===== config.mk =====
export PLATFORM = asap7
export DESIGN_NAME = datapath_ctrl_fsm
export DESIGN_NICKNAME = d
export VERILOG_FILES = /design/src/rtl/datapath_ctrl_fsm_pkg.sv /design/src/rtl/datapath_ctrl_fsm_instr_decode.sv /design/src/rtl/datapath_ctrl_fsm.sv
export SDC_FILE = /design/constraint.sdc
export NUM_CORES = 1
export LEC_CHECK = 0
export ABC_AREA = 1
export BUFFER_PORTS_ARGS = -buffer_cell BUFx3_ASAP7_75t_R
export CORE_ASPECT_RATIO = 1.25
export CORE_UTILIZATION = 46
export CORNER = BC
export CTS_BUF_LIST = BUFx4_ASAP7_75t_R BUFx8_ASAP7_75t_R
export DETAILED_ROUTE_END_ITERATION = 16
export PLACE_DENSITY = 0.88
export SYNTH_ARGS = -nofsm -noshare
export SYNTH_HDL_FRONTEND = slang
export SYNTH_SLANG_ARGS = --single-unit

===== constraint.sdc =====
# times in ps, capacitances in fF
create_clock -name clk -period 140 [get_ports clk]
set_input_delay 14 -clock clk [delete_from_list [all_inputs] [get_ports clk]]
set_output_delay 14 -clock clk [all_outputs]
set_load 2 [all_outputs]

===== src/rtl/datapath_ctrl_fsm_pkg.sv =====
// Shared definitions for the datapath sequencer: state encoding, instruction
// opcode/op constants, instruction classes, ALU and shifter control codes.
package datapath_ctrl_fsm_pkg;

    // Controller states (3-bit encoding).
    typedef enum logic [2:0] {
        S_WAIT   = 3'd0,
        S_DECODE = 3'd1,
        S_GET_A  = 3'd2,
        S_GET_B  = 3'd3,
        S_ALU    = 3'd4,
        S_CMP    = 3'd5,
        S_WR_REG = 3'd6,
        S_WR_IMM = 3'd7
    } state_e;

    // Instruction opcodes (instr[15:13]).
    localparam logic [2:0] OPC_MOV = 3'b110;
    localparam logic [2:0] OPC_ALU = 3'b101;

    // op field (instr[12:11]) values.
    localparam logic [1:0] OP_MOV_REG = 2'b00;
    localparam logic [1:0] OP_MOV_IMM = 2'b10;
    localparam logic [1:0] OP_ADD     = 2'b00;
    localparam logic [1:0] OP_CMP     = 2'b01;
    localparam logic [1:0] OP_AND     = 2'b10;
    localparam logic [1:0] OP_MVN     = 2'b11;

    // ALU control codes.
    localparam logic [1:0] ALU_ADD  = 2'b00;
    localparam logic [1:0] ALU_SUB  = 2'b01;
    localparam logic [1:0] ALU_AND  = 2'b10;
    localparam logic [1:0] ALU_NOTB = 2'b11;

    // Shifter control codes.
    localparam logic [1:0] SH_NONE = 2'b00;
    localparam logic [1:0] SH_LSL1 = 2'b01;
    localparam logic [1:0] SH_LSR1 = 2'b10;
    localparam logic [1:0] SH_ASR1 = 2'b11;

    // Instruction classes; each selects a distinct path through the FSM.
    typedef enum logic [2:0] {
        K_ILLEGAL = 3'd0,
        K_MOV_IMM = 3'd1,
        K_MOV_REG = 3'd2,
        K_ALU_AB  = 3'd3,   // ADD / AND: both operands read, result written
        K_CMP     = 3'd4,
        K_MVN     = 3'd5
    } kind_e;

endpackage


===== src/rtl/datapath_ctrl_fsm_instr_decode.sv =====
// instr_decode: combinational split of the latched instruction into fields,
// sign extension of imm8, and classification (including legality).
// Ports:
//   ir_i      in   16   latched instruction
//   op_o      out  2    op field [12:11]
//   rn_o      out  3    Rn [10:8]
//   rd_o      out  3    Rd [7:5]
//   sh_o      out  2    shift [4:3]
//   rm_o      out  3    Rm [2:0]
//   imm_sx_o  out  DW   imm8 sign-extended to DW
//   kind_o    out  3    instruction class (K_ILLEGAL when unsupported)
module instr_decode
    import datapath_ctrl_fsm_pkg::*;
#(
    parameter int DW = 16
) (
    input  logic [15:0]   ir_i,
    output logic [1:0]    op_o,
    output logic [2:0]    rn_o,
    output logic [2:0]    rd_o,
    output logic [1:0]    sh_o,
    output logic [2:0]    rm_o,
    output logic [DW-1:0] imm_sx_o,
    output kind_e         kind_o
);

    logic [2:0] opcode;

    assign opcode   = ir_i[15:13];
    assign op_o     = ir_i[12:11];
    assign rn_o     = ir_i[10:8];
    assign rd_o     = ir_i[7:5];
    assign sh_o     = ir_i[4:3];
    assign rm_o     = ir_i[2:0];
    assign imm_sx_o = {{(DW-8){ir_i[7]}}, ir_i[7:0]};

    always_comb begin
        kind_o = K_ILLEGAL;
        case (opcode)
            OPC_MOV: begin
                if (op_o == OP_MOV_IMM)      kind_o = K_MOV_IMM;
                else if (op_o == OP_MOV_REG) kind_o = K_MOV_REG;
            end
            OPC_ALU: begin
                case (op_o)
                    OP_ADD, OP_AND: kind_o = K_ALU_AB;
                    OP_CMP:         kind_o = K_CMP;
                    OP_MVN:         kind_o = K_MVN;
                    default:        kind_o = K_ILLEGAL;
                endcase
            end
            default: kind_o = K_ILLEGAL;
        endcase
    end

endmodule


===== src/rtl/datapath_ctrl_fsm.sv =====
// datapath_ctrl_fsm: sequencer for the register-file/shifter/ALU datapath.
// Accepts one instruction per s/w handshake and drives the datapath control
// inputs one micro-step per clock (Moore outputs from state + IR).
// Ports:
//   clk, reset            clock; asynchronous active-high reset (forces WAIT)
//   s, instr              start strobe (sampled in WAIT only) and instruction
//   w, illegal            ready (WAIT) and 1-cycle unsupported-instruction pulse
//   vsel, writenum, write register-file write mux/address/enable
//   readnum               register-file read address
//   loada, loadb          A / B pipeline register loads
//   shift, asel, bsel     shifter op and ALU operand selects
//   ALUop, loadc, loads   ALU op, C and status register loads
//   datapath_in           sign-extended imm8 of the latched instruction
module datapath_ctrl_fsm
    import datapath_ctrl_fsm_pkg::*;
#(
    parameter int DW = 16,
    parameter int RW = 3
) (
    input  logic          clk,
    input  logic          reset,
    input  logic          s,
    input  logic [15:0]   instr,
    output logic          w,
    output logic          illegal,
    output logic          vsel,
    output logic [RW-1:0] writenum,
    output logic          write,
    output logic [RW-1:0] readnum,
    output logic          loada,
    output logic          loadb,
    output logic [1:0]    shift,
    output logic          asel,
    output logic          bsel,
    output logic [1:0]    ALUop,
    output logic          loadc,
    output logic          loads,
    output logic [DW-1:0] datapath_in
);

    state_e      state_q, state_d;
    logic [15:0] ir_q, ir_d;

    logic [1:0]  op;
    logic [2:0]  rn, rd, rm;
    logic [1:0]  sh;
    kind_e       kind;

    instr_decode #(.DW(DW)) u_instr_decode (
        .ir_i     (ir_q),
        .op_o     (op),
        .rn_o     (rn),
        .rd_o     (rd),
        .sh_o     (sh),
        .rm_o     (rm),
        .imm_sx_o (datapath_in),
        .kind_o   (kind)
    );

    always_ff @(posedge clk or posedge reset) begin
        if (reset) begin
            // NOTE: IR is a single register, so it is cleared on reset too;
            // datapath_in then reads 0 instead of a stale immediate.
            state_q <= S_WAIT;
            ir_q    <= '0;
        end else begin
            // NOTE: non-blocking so state and IR both update from pre-edge values.
            state_q <= state_d;
            ir_q    <= ir_d;
        end
    end

    always_comb begin
        // NOTE: every output gets a default before the case so no path can
        // leave one unassigned and infer a latch.
        state_d  = state_q;
        ir_d     = ir_q;
        w        = 1'b0;
        illegal  = 1'b0;
        vsel     = 1'b0;
        writenum = '0;
        write    = 1'b0;
        readnum  = '0;
        loada    = 1'b0;
        loadb    = 1'b0;
        shift    = SH_NONE;
        asel     = 1'b0;
        bsel     = 1'b0;
        ALUop    = ALU_ADD;
        loadc    = 1'b0;
        loads    = 1'b0;

        case (state_q)
            S_WAIT: begin
                w = 1'b1;
                if (s) begin
                    ir_d    = instr;
                    state_d = S_DECODE;
                end
            end
            S_DECODE: begin
                case (kind)
                    K_MOV_IMM:        state_d = S_WR_IMM;
                    K_MOV_REG, K_MVN: state_d = S_GET_B;
                    K_ALU_AB, K_CMP:  state_d = S_GET_A;
                    default: begin
                        illegal = 1'b1;
                        state_d = S_WAIT;
                    end
                endcase
            end
            S_GET_A: begin
                readnum = RW'(rn);
                loada   = 1'b1;
                state_d = S_GET_B;
            end
            S_GET_B: begin
                readnum = RW'(rm);
                loadb   = 1'b1;
                state_d = (kind == K_CMP) ? S_CMP : S_ALU;
            end
            S_ALU: begin
                shift = sh;
                loadc = 1'b1;
                if (kind == K_MOV_REG) begin
                    // MOV reg passes the shifted B through as 0 + B.
                    ALUop = ALU_ADD;
                    asel  = 1'b1;
                end else begin
                    // ADD/AND/MVN op codes coincide with their ALU codes.
                    ALUop = op;
                end
                state_d = S_WR_REG;
            end
            S_CMP: begin
                shift   = sh;
                ALUop   = ALU_SUB;
                loads   = 1'b1;
                state_d = S_WAIT;
            end
            S_WR_REG: begin
                vsel     = 1'b0;
                writenum = RW'(rd);
                write    = 1'b1;
                state_d  = S_WAIT;
            end
            S_WR_IMM: begin
                vsel     = 1'b1;
                writenum = RW'(rn);
                write    = 1'b1;
                state_d  = S_WAIT;
            end
            default: state_d = S_WAIT;
        endcase
    end

endmodule

==> results of run 1 <==
## area by class of cell
class / count / area, µm²
inverters: 23 / 1.08
flip-flops and latches: 19 / 7.20
fillers: 140 / 5.83
well taps: 50 / 1.46
clock inverters: 1 / 0.0583
tie cells: 20 / 0.875
repair buffers: 123 / 11.7
multi-input cells: 74 / 8.68
clock buffers: 3 / 0.306
## power groups by stage
stage	combinational, mW	sequential [mW]	clock [mW]
2_1_floorplan	0.671	0.442	0
3_3_place_gp	0.953	0.438	0
3_5_place_dp	0.961	0.440	0
4_1_cts	1.24	0.442	0.121
5_1_grt	1.34	0.457	0.125
6_report	1.30	0.451	0.121
## cells in the final DEF, fill, tap and decap left out, types with 2 or more instances in the layout
master / Yosys / layout
TIEHIx1: 1 / 19
BUFx2: 18 / 32
INVx1: 23 / 19
BUFx6f: 3 / 24
AO21x1: 2 / 2
AOI21x1: 2 / 2
AO22x1: 6 / 2
AND2x4: 0 / 2
AND3x1: 8 / 6
AND3x4: 1 / 2
INVx2: 0 / 4
BUFx4: 0 / 3
NOR2x2: 0 / 2
NOR2x1: 7 / 5
OA21x2: 16 / 16
AO22x2: 0 / 4
AND2x2: 4 / 2
NAND2x2: 1 / 16
NAND2x1: 23 / 8
BUFx3: 2 / 67
DFFASRHQNx1: 19 / 19
## stage by stage
stage	cell area [µm²]	total power, mW
after floorplan	18.5	1.11
after global placement	24.6	1.39
after detailed placement	24.6	1.40
after CTS	30.6	1.80
after global routing	31.3	1.92
final	31.3	1.87
## kinds of logic after synthesis
group / Yosys count / share of synthesized area
flip-flops: 19 / 0.407
buffers and inverters: 47 / 0.172
AND/OR/NAND/NOR: 47 / 0.250
AO/OA/AOI/OAI: 27 / 0.166
other: 2 / 0.00494
## flip-flops by register name, indices dropped and copies added, names as in the netlist
name	count
ir_q	16
state_q	3
## worst max path at each step
| stage | from | to | cells after the start |
|---|---|---|---|
| floorplan | state_q[0] | ir_q[10] | 5 |
| global placement | state_q[0] | asel | 4 |
| detailed placement | state_q[2] | writenum[0] | 5 |
| CTS | state_q[0] | readnum[1] | 6 |
| global route | state_q[2] | asel | 5 |
| finish | state_q[2] | asel | 5 |
## worst max-delay path, cell delays in order (launching register included)
cell	delay [ps]
DFFASRHQNx1	48
BUFx3	20
INVx2	6
AND3x2	29
AND3x1	21
BUFx3	14
## routing by layer
layer | vias to the layer above | part of all wire | wire, µm
M3 | 107 | 0.55 | 253
M2 | 869 | 0.31 | 143
M1 | 642 | - | -
M6 | 0 | 0 | 0
M7 | - | 0 | 0
M4 | 24 | 0.091 | 42
M5 | 0 | 0.050 | 23
## what timing repair did
item,4_1_cts,5_1_grt
gates cloned,4,0
resized for setup,47,12
hold buffers,32,0
setup buffers,14,1
pin swaps,12,1
endpoints found under the setup margin,47,47
endpoints found under the hold margin,16,0
==> key figures, run 1 <==
Run status
  • Status: finished with violations
  • Failing checks: negative setup slack

Setup path
  • WP data required: 126 ps
  • Worst Setup End Kind: output port
  • Worst R2R End: ir_q[2]
  • CP Class: flip-flop to output port
  • Reg2reg path depth: 7
  • R2r startpoint: state_q[2]
  • CP arrival: around 180 ps
  • R2R Setup Slk: -36 ps
  • Crit path launch type: flip-flop
  • Crit-path max FO: 6

Power and ir drop
  • Switching Power: about 0.72 mW
  • Pwr dens: 59,600 nW/µm²
  • Switching part of the total: 0.385
  • Maximum VDD drop: about 26,000 µV
  • Flop pwr share: 0.241
  • Logic pwr share: 0.694
  • Internal Power: around 1.1 mW
  • Leakage: about 21 nW
  • Clk pwr share: 0.065

Synth
  • Sequential area share after synthesis: 0.407
  • Synth Instances: between 100 and 150
  • Avg Inst Size Synth: around 0.12 µm²
  • Yosys top cell by area: DFFASRHQNx1
  • Synth top area share: 0.407
  • Synth warn: 1
  • Cells taking the most area after synthesis: DFFASRHQNx1 (41%), NAND2x1 (11%), OA21x2 (9.2%)
  • Post-synth top cells: INVx1 (23), NAND2x1 (23), DFFASRHQNx1 (19), BUFx2 (18), OA21x2 (16)
  • Post-Syn Area: ~18 µm²
  • Asr flop ratio synth: 1.00
  • Synth cell types: 22
  • Post-synthesis register bit count: 19
  • Top_reg_cell synth: DFFASRHQNx1

STA
  • Slew @ Worst Pin: ~120 ps
  • RSZ-0062 raised after global routing: yes
  • Final hold slack: 1.63 ps
  • Slew Viols, Final: 0
  • Endpoints failing setup: 47
  • Clock Skew: ~2.2 ps
  • Setup ws final: -52.1 ps
  • Final min period: 192 ps
  • Rel. slew slack: 0.626
  • Period utilization: 1.37
  • Total negative slack: -1380 ps
  • Final Hold Viols: 0
  • Fmax: between 5000 and 6000 MHz

Floorplanning
  • Die X: roughly 7.6 µm
  • Die Ht: a little under 9 µm
  • IO Pins: 55
  • Site Rows: 25
  • Die Footprint: slightly below 70 µm²
  • Initial core utilization: 0.476
  • Area of the core: 37.2 µm²

Layout
  • Share of post-route cells with drive strength above 1: 0.673
  • Nets: approximately 280
  • Post-Route Utilization: 0.843
  • Area grow syn2layout: 77.0%
  • Ant diodes: 0
  • Finished Layout Cells: 313

Routing
  • Remaining DRCs: 0
  • Post-route ant nets: 0
  • Drt first pass iters: 2
  • Post-Route WL: approximately 460 µm
  • Via count: ~1,600
  • 1st-iter DRT viols: 21
  • Wire per inst: around 1.5 µm
  • Via density: about 5.2

GRT
  • M3 Use GR: 0.206
  • M4 usage: 0.0218
  • GRT overflow: 0
  • Largest net degree at the start of global routing: 20
  • Top Usage Layer GRT: M3
  • First-pass GRT wire length: ~760 µm
  • Vias in the first global route: 1,656
  • Grt M2 use: 0.164
  • Total Routing Usage GR: 0.0886

Clocking
  • Cts bufs inserted: 3
  • Clock slew at reported path FFs: around 17 ps
  • H-tree lvl count: 1
  • Skew-Pair Late Insertion Delay: ~39 ps
  • Number of clock sinks: 19
  • CTS tree: done
  • Root Driver: BUFx4
  • Clk buf depth: 2

Run
  • MaxCap Viol Count: 0

Hold path
  • Hold crit path type: input pin to asynchronous set/reset pin

Place
  • Dpl hpwl: 302 µm
  • GPL Wtd Cong: between 0.5 and 0.6
  • Pre-CTS setup slack: -12.6 ps
  • Buffers on Ports: between 50 and 60
  • Cells after DPL: 260
No activity file was read; power rests on OpenSTA's default activity.
==> run 2, diff against run 1 <==
- SETUP_SLACK_MARGIN: default -> 30.0
==> run 2 against run 1 <==
The run still ends with negative setup slack unresolved; non-clock buffer count grew 20; via count grew 15%; critical path depth grew 1; fmax grew 1.3%; global-route usage grew 0.15 points; count of clock-buffer cells in the layout grew 1; combinational power grew 24%; cell area grew 11%; routed wire length grew 44%; sequential share of layout area shrank 2.2 points; hold slack lost 0.97 ps; power grew 17%; critical endpoint is now readnum[1]; highest routed layer unchanged.
==> key figures, run 2 (synthesis gave the netlist of run 1 again) <==
Run status
  • Status: finished with violations
  • Failing checks: negative setup slack

Place
  • Buffers on Ports: 53
  • Cells after DPL: approximately 260
  • Dpl hpwl: just under 300 µm
  • GPL Wtd Cong: 0.487

Floorplanning
  • IO Pins: between 50 and 60
  • Site Rows: 25
  • Die X: about 7.6 µm
  • Initial core utilization: 0.476
  • Die Footprint: between 60 and 70 µm²
  • Die Ht: 8.94 µm
  • Area of the core: 37.2 µm²

Routing
  • Post-Route WL: ~670 µm
  • Drt first pass iters: 2
  • Via density: ~5.7
  • Remaining DRCs: 0
  • 1st-iter DRT viols: 2
  • Wire per inst: around 2.0 µm
  • Post-route ant nets: 0
  • Via count: 1,895

STA
  • Fmax: approximately 5300 MHz
  • RSZ-0062 raised after global routing: yes
  • Slew Viols, Final: 0
  • Period utilization: 1.35
  • Setup ws final: -49.5 ps
  • Slew @ Worst Pin: 124 ps
  • Clock Skew: ~1.8 ps
  • Endpoints failing setup: between 40 and 50
  • Total negative slack: -1448 ps
  • Final min period: about 190 ps
  • Final Hold Viols: 0
  • Rel. slew slack: 0.613

Layout
  • Most frequent cells in the layout: BUFx3 (73), BUFx6f (39), BUFx2 (31)
  • Most common cell after layout, fill and taps aside: BUFx3
  • Biggest regs: ir_q x16, state_q x3
  • Share of post-route cells with drive strength above 1: 0.731
  • Nets: just over 300
  • Max reg flops: 16
  • Largest Register: ir_q
  • Area grow syn2layout: 95.8%
  • Ant diodes: 0
  • Finished Layout Cells: ~330
  • Fillcell total: about 100

GRT
  • First-pass GRT wire length: 780 µm
  • M4 usage: 0.0230
  • GRT overflow: 0
  • Largest net degree at the start of global routing: 20
  • M3 Use GR: 0.218
  • Vias in the first global route: about 1,700
  • Total Routing Usage GR: 0.0900
  • Grt M2 use: 0.164
  • Top Usage Layer GRT: M3

Clocking
  • Clock slew at reported path FFs: about 16 ps
  • Skew-Pair Late Insertion Delay: about 39 ps
  • Cts bufs inserted: 3
  • CTS tree: done
  • Clk buf depth: 2
  • Number of clock sinks: 19
  • Root Driver: BUFx4
  • H-tree lvl count: 1

Power and ir drop
  • Pwr dens: around 63,000 nW/µm²
  • Maximum VDD drop: ~28,000 µV
  • Leakage: 24.7 nW

Setup path
  • WP data required: 126 ps
  • CP peak stage delay: between 50 and 60 ps
  • Critical Path Start: state_q[1]
  • Crit path launch type: flip-flop
  • Worst Setup End Kind: output port
  • R2r startpoint: state_q[1]
  • CP Cell Sequence: BUFx3, NOR2x2, NAND2x2, INVx3, AO22x2, BUFx3
  • Crit-path max FO: 4
  • CP arrival: 176 ps
  • Slowest CP cell: DFFASRHQNx1
  • CP Class: flip-flop to output port
  • CP most frequent cell: BUFx3

Run
  • MaxCap Viol Count: 0

Hold path
  • Hold crit path type: input pin to asynchronous set/reset pin
[run 2: cell types whose count changed in the layout (fill, tap and decap cells not counted), sizes merged]
cell,delta
INV,-1
BUF,+21
[run 2: critical path, delay by kind of cell, from the launching register on]
kind / cells / cell delay [ps]
AOI/OAI and AO/OA: 1 / 20
buffers and inverters: 3 / 43
DFF: 1 / 52
and+or+nand+nor: 2 / 21
[run 2: final cells by class]
| type | instances | area (µm²) | share of cell area |
|---|---|---|---|
| timing repair buffer | 143 | 14.3 | 0.413 |
| multi-input combinational | 74 | 9.23 | 0.266 |
| sequential | 19 | 7.20 | 0.208 |
| tap | 50 | 1.46 | 0.0420 |
| inverter | 23 | 1.18 | 0.0340 |
| tie | 20 | 0.875 | 0.0252 |
| clock buffer | 4 | 0.408 | 0.0118 |
[run 2: routing by layer]
| layer | share of wire | routed length (µm) | vias to the layer above |
|---|---|---|---|
| M5 | 0.045 | 30 | 0 |
| M6 | 0 | 0 | 0 |
| M1 | - | - | 681 |
| M3 | 0.57 | 382 | 175 |
| M4 | 0.10 | 67 | 41 |
| M7 | 0 | 0 | - |
| M2 | 0.28 | 188 | 998 |
[run 2: path summary, 6_finish.rpt]
check,to,slack (ps),cells past startpoint
max,readnum[1],-50,6
min,ir_q[7],0.7,2
max reg2reg,ir_q[12],-38,7
min reg2reg,ir_q[9],53,2
max in group asynchronous,state_q[0],118,2
min in group clk,ir_q[4],0.8,3
[run 2: power breakdown]
group | total [mW] | internal, mW | switching (mW)
Sequential | 0.444 | 0.353 | 0.0914
Combinational | 1.61 | 0.923 | 0.684
Clock | 0.133 | 0.0684 | 0.0647
[run 2: repair_timing]
| action | CTS | global route |
|---|---|---|
| hold buffers | 24 | 6 |
| hold endpoints to repair | 16 | 6 |
| gates resized for setup | 62 | 22 |
| setup buffers | 22 | 12 |
| pin swaps | 15 | 13 |
| cloned | 3 | 0 |
| setup endpoints to repair | 54 | 54 |
[run 2: metrics by stage]
stage | util | power (mW) | instance area [µm²] | setup WS (ps) | hold slack, ps
2_1_floorplan | - | 1.13 | 18.7 | -10.7 | 18.9
3_5_place_dp | 0.673 | 1.42 | 25.0 | -14.9 | 29.6
6_report | 0.933 | 2.18 | 34.7 | -49.5 | 0.654
4_1_cts | 0.863 | 1.95 | 32.1 | -45.0 | 0.181
5_1_grt | 0.933 | 2.23 | 34.7 | -52.2 | 0.131
3_3_place_gp | 0.673 | 1.41 | 25.0 | -13.6 | 29.5
==> run 3, diff against run 2 <==
- clock period: 140 -> 160 ps (I/O delays scaled with it)
==> run 3 against run 2 <==
Largest cell class unchanged; die area did not move; first-iteration DRC count rose to 8.0 times the previous value; global-route usage fell by 0.80 points; setup slack improved by 19 ps; the flow still finishes with violations (negative setup slack); largest power group unchanged; register-to-register slack improved by 22 ps; critical endpoint is now asel.
==> key figures, run 3 (synthesis gave the netlist of run 1 again) <==
Run status
  • Status: finished with violations
  • Failing checks: negative setup slack

Hold path
  • Hold crit path type: input pin to asynchronous set/reset pin

Setup path
  • CP arrival: roughly 170 ps
  • Crit path launch type: flip-flop
  • Slowest CP cell: DFFASRHQNx1
  • R2r startpoint: state_q[2]
  • Critical Path Start: state_q[2]
  • Kind of cell adding the most delay to the critical path: flip-flops
  • Reg2reg path depth: 10
  • WP depth: 5
  • CP Cell Sequence: BUFx6f, INVx4, AND3x4, AND3x1, BUFx3
  • WP data required: between 100 and 150 ps
  • CP peak stage delay: approximately 48 ps
  • Crit path buffers/inverters: 3
  • Crit-path max FO: 6
  • Worst Setup End Kind: output port
  • CP Class: flip-flop to output port

Layout
  • Biggest regs: ir_q x16, state_q x3
  • Ant diodes: 0
  • Nets: 273
  • Max reg flops: 16
  • Most common cell after layout, fill and taps aside: BUFx3
  • Most frequent cells in the layout: BUFx3 (67), BUFx6f (29), DFFASRHQNx1 (19), TIEHIx1 (19), INVx1 (18)
  • Area grow syn2layout: 77.4%
  • Share of post-route cells with drive strength above 1: 0.672
  • Largest Register: ir_q
  • Post-Route Utilization: 0.845

STA
  • RSZ-0062 raised after global routing: yes
  • Total negative slack: -527 ps
  • Final min period: roughly 190 ps
  • Clock Skew: about 1.8 ps
  • Fmax: 5260 MHz
  • Slew @ Worst Pin: around 120 ps
  • Rel. slew slack: 0.641
  • Final hold slack: between 0.8 and 0.9 ps
  • Setup ws final: -30.0 ps
  • Endpoints failing setup: 36
  • Slew Viols, Final: 0
  • Final Hold Viols: 0
  • Period utilization: 1.19

Place
  • GPL Wtd Cong: about 0.49
  • Pre-CTS setup slack: around 6.6 ps
  • Dpl hpwl: around 270 µm
  • Buffers on Ports: between 50 and 60

Routing
  • 1st-iter DRT viols: 16
  • Wire per inst: 1.54 µm
  • Remaining DRCs: 0
  • Post-Route WL: between 400 and 500 µm
  • Post-route ant nets: 0
  • Via density: 5.23
  • Drt first pass iters: 2
  • Via count: approximately 1,600

Power and ir drop
  • Pwr dens: about 55,000 nW/µm²
  • Leakage: about 22 nW
  • Maximum VDD drop: between 20,000 and 25,000 µV

Floorplanning
  • Die X: 7.55 µm
  • Die Ht: just under 9 µm
  • Area of the core: about 37 µm²
  • Site Rows: 25
  • IO Pins: 55
  • Die Footprint: 67.5 µm²
  • Initial core utilization: 0.476

GRT
  • Total Routing Usage GR: 0.0820
  • Vias in the first global route: about 1,600
  • GRT overflow: 0
  • First-pass GRT wire length: slightly above 700 µm
  • Largest net degree at the start of global routing: 20

Clocking
  • Clk buf depth: 2
  • H-tree lvl count: 1
  • Number of clock sinks: 19
  • CTS tree: done
  • Skew-Pair Late Insertion Delay: between 30 and 40 ps
  • Cts bufs inserted: 3
  • Clock slew at reported path FFs: 16 ps
  • Root Driver: BUFx4

Run
  • MaxCap Viol Count: 0
==> run 3: layout make-up <==
cell class              count  area (µm²)
repair buffers            113        11.4
multi-input cells          74        8.98
flip-flops and latches     19        7.20
well taps                  50        1.46
fillers                   151        5.74
clock buffers               4       0.408
inverters                  23        1.14
tie cells                  20       0.875
==> run 3: worst paths after layout <==
check                             endpoint  slack [ps]
worst max-delay path                  asel         -30
worst min-delay path               ir_q[2]         0.9
worst max register to register  state_q[0]         -17
worst min register to register     ir_q[9]          49
max in group asynchronous         ir_q[12]         139
min in group clk                  ir_q[15]           1
==> run 3: per-layer routing <==
layer  up-vias  wire [µm]  track usage  part of all wire
M3         104        256        0.187              0.55
M7           -          0            0                 0
M5           0         26       0.0328             0.056
M6           0          0            0                 0
M4          30         37       0.0242             0.079
M2         830        147        0.151              0.31
M1         622          -            -                 -
==> run 3: worst register-to-register path, stage by stage (launching register included) <==
cell         delay, ps
DFFASRHQNx1         48
BUFx6f              21
BUFx6f              15
NAND3x2             13
INVx2                9
BUFx3               14
BUFx3               12
BUFx3               12
BUFx3               12
AOI21x1              9
AOI21x1              8
==> run 3: where the power goes <==
part / internal [mW] / switching, mW / leakage (nW)
Sequential: 0.309 / 0.0696 / 2.30
Clock: 0.0598 / 0.0549 / 0.304
Combinational: 0.695 / 0.525 / 19.1
==> run 3: through the flow <==
stage | cell area (µm²) | power (mW) | instances
2_1_floorplan | 18.7 | 0.987 | 160
3_3_place_gp | 23.5 | 1.14 | 246
3_5_place_dp | 23.5 | 1.15 | 246
4_1_cts | 29.3 | 1.54 | 292
5_1_grt | 31.4 | 1.76 | 303
6_report | 31.4 | 1.71 | 303
==> run 3: what timing repair did <==
action,in CTS,in global routing
gates resized for setup,50,21
pin swaps,14,8
hold buffers,16,0
endpoints found under the setup margin,47,53
setup buffers,23,11
gates cloned,3,0
hold endpoints to repair,16,0
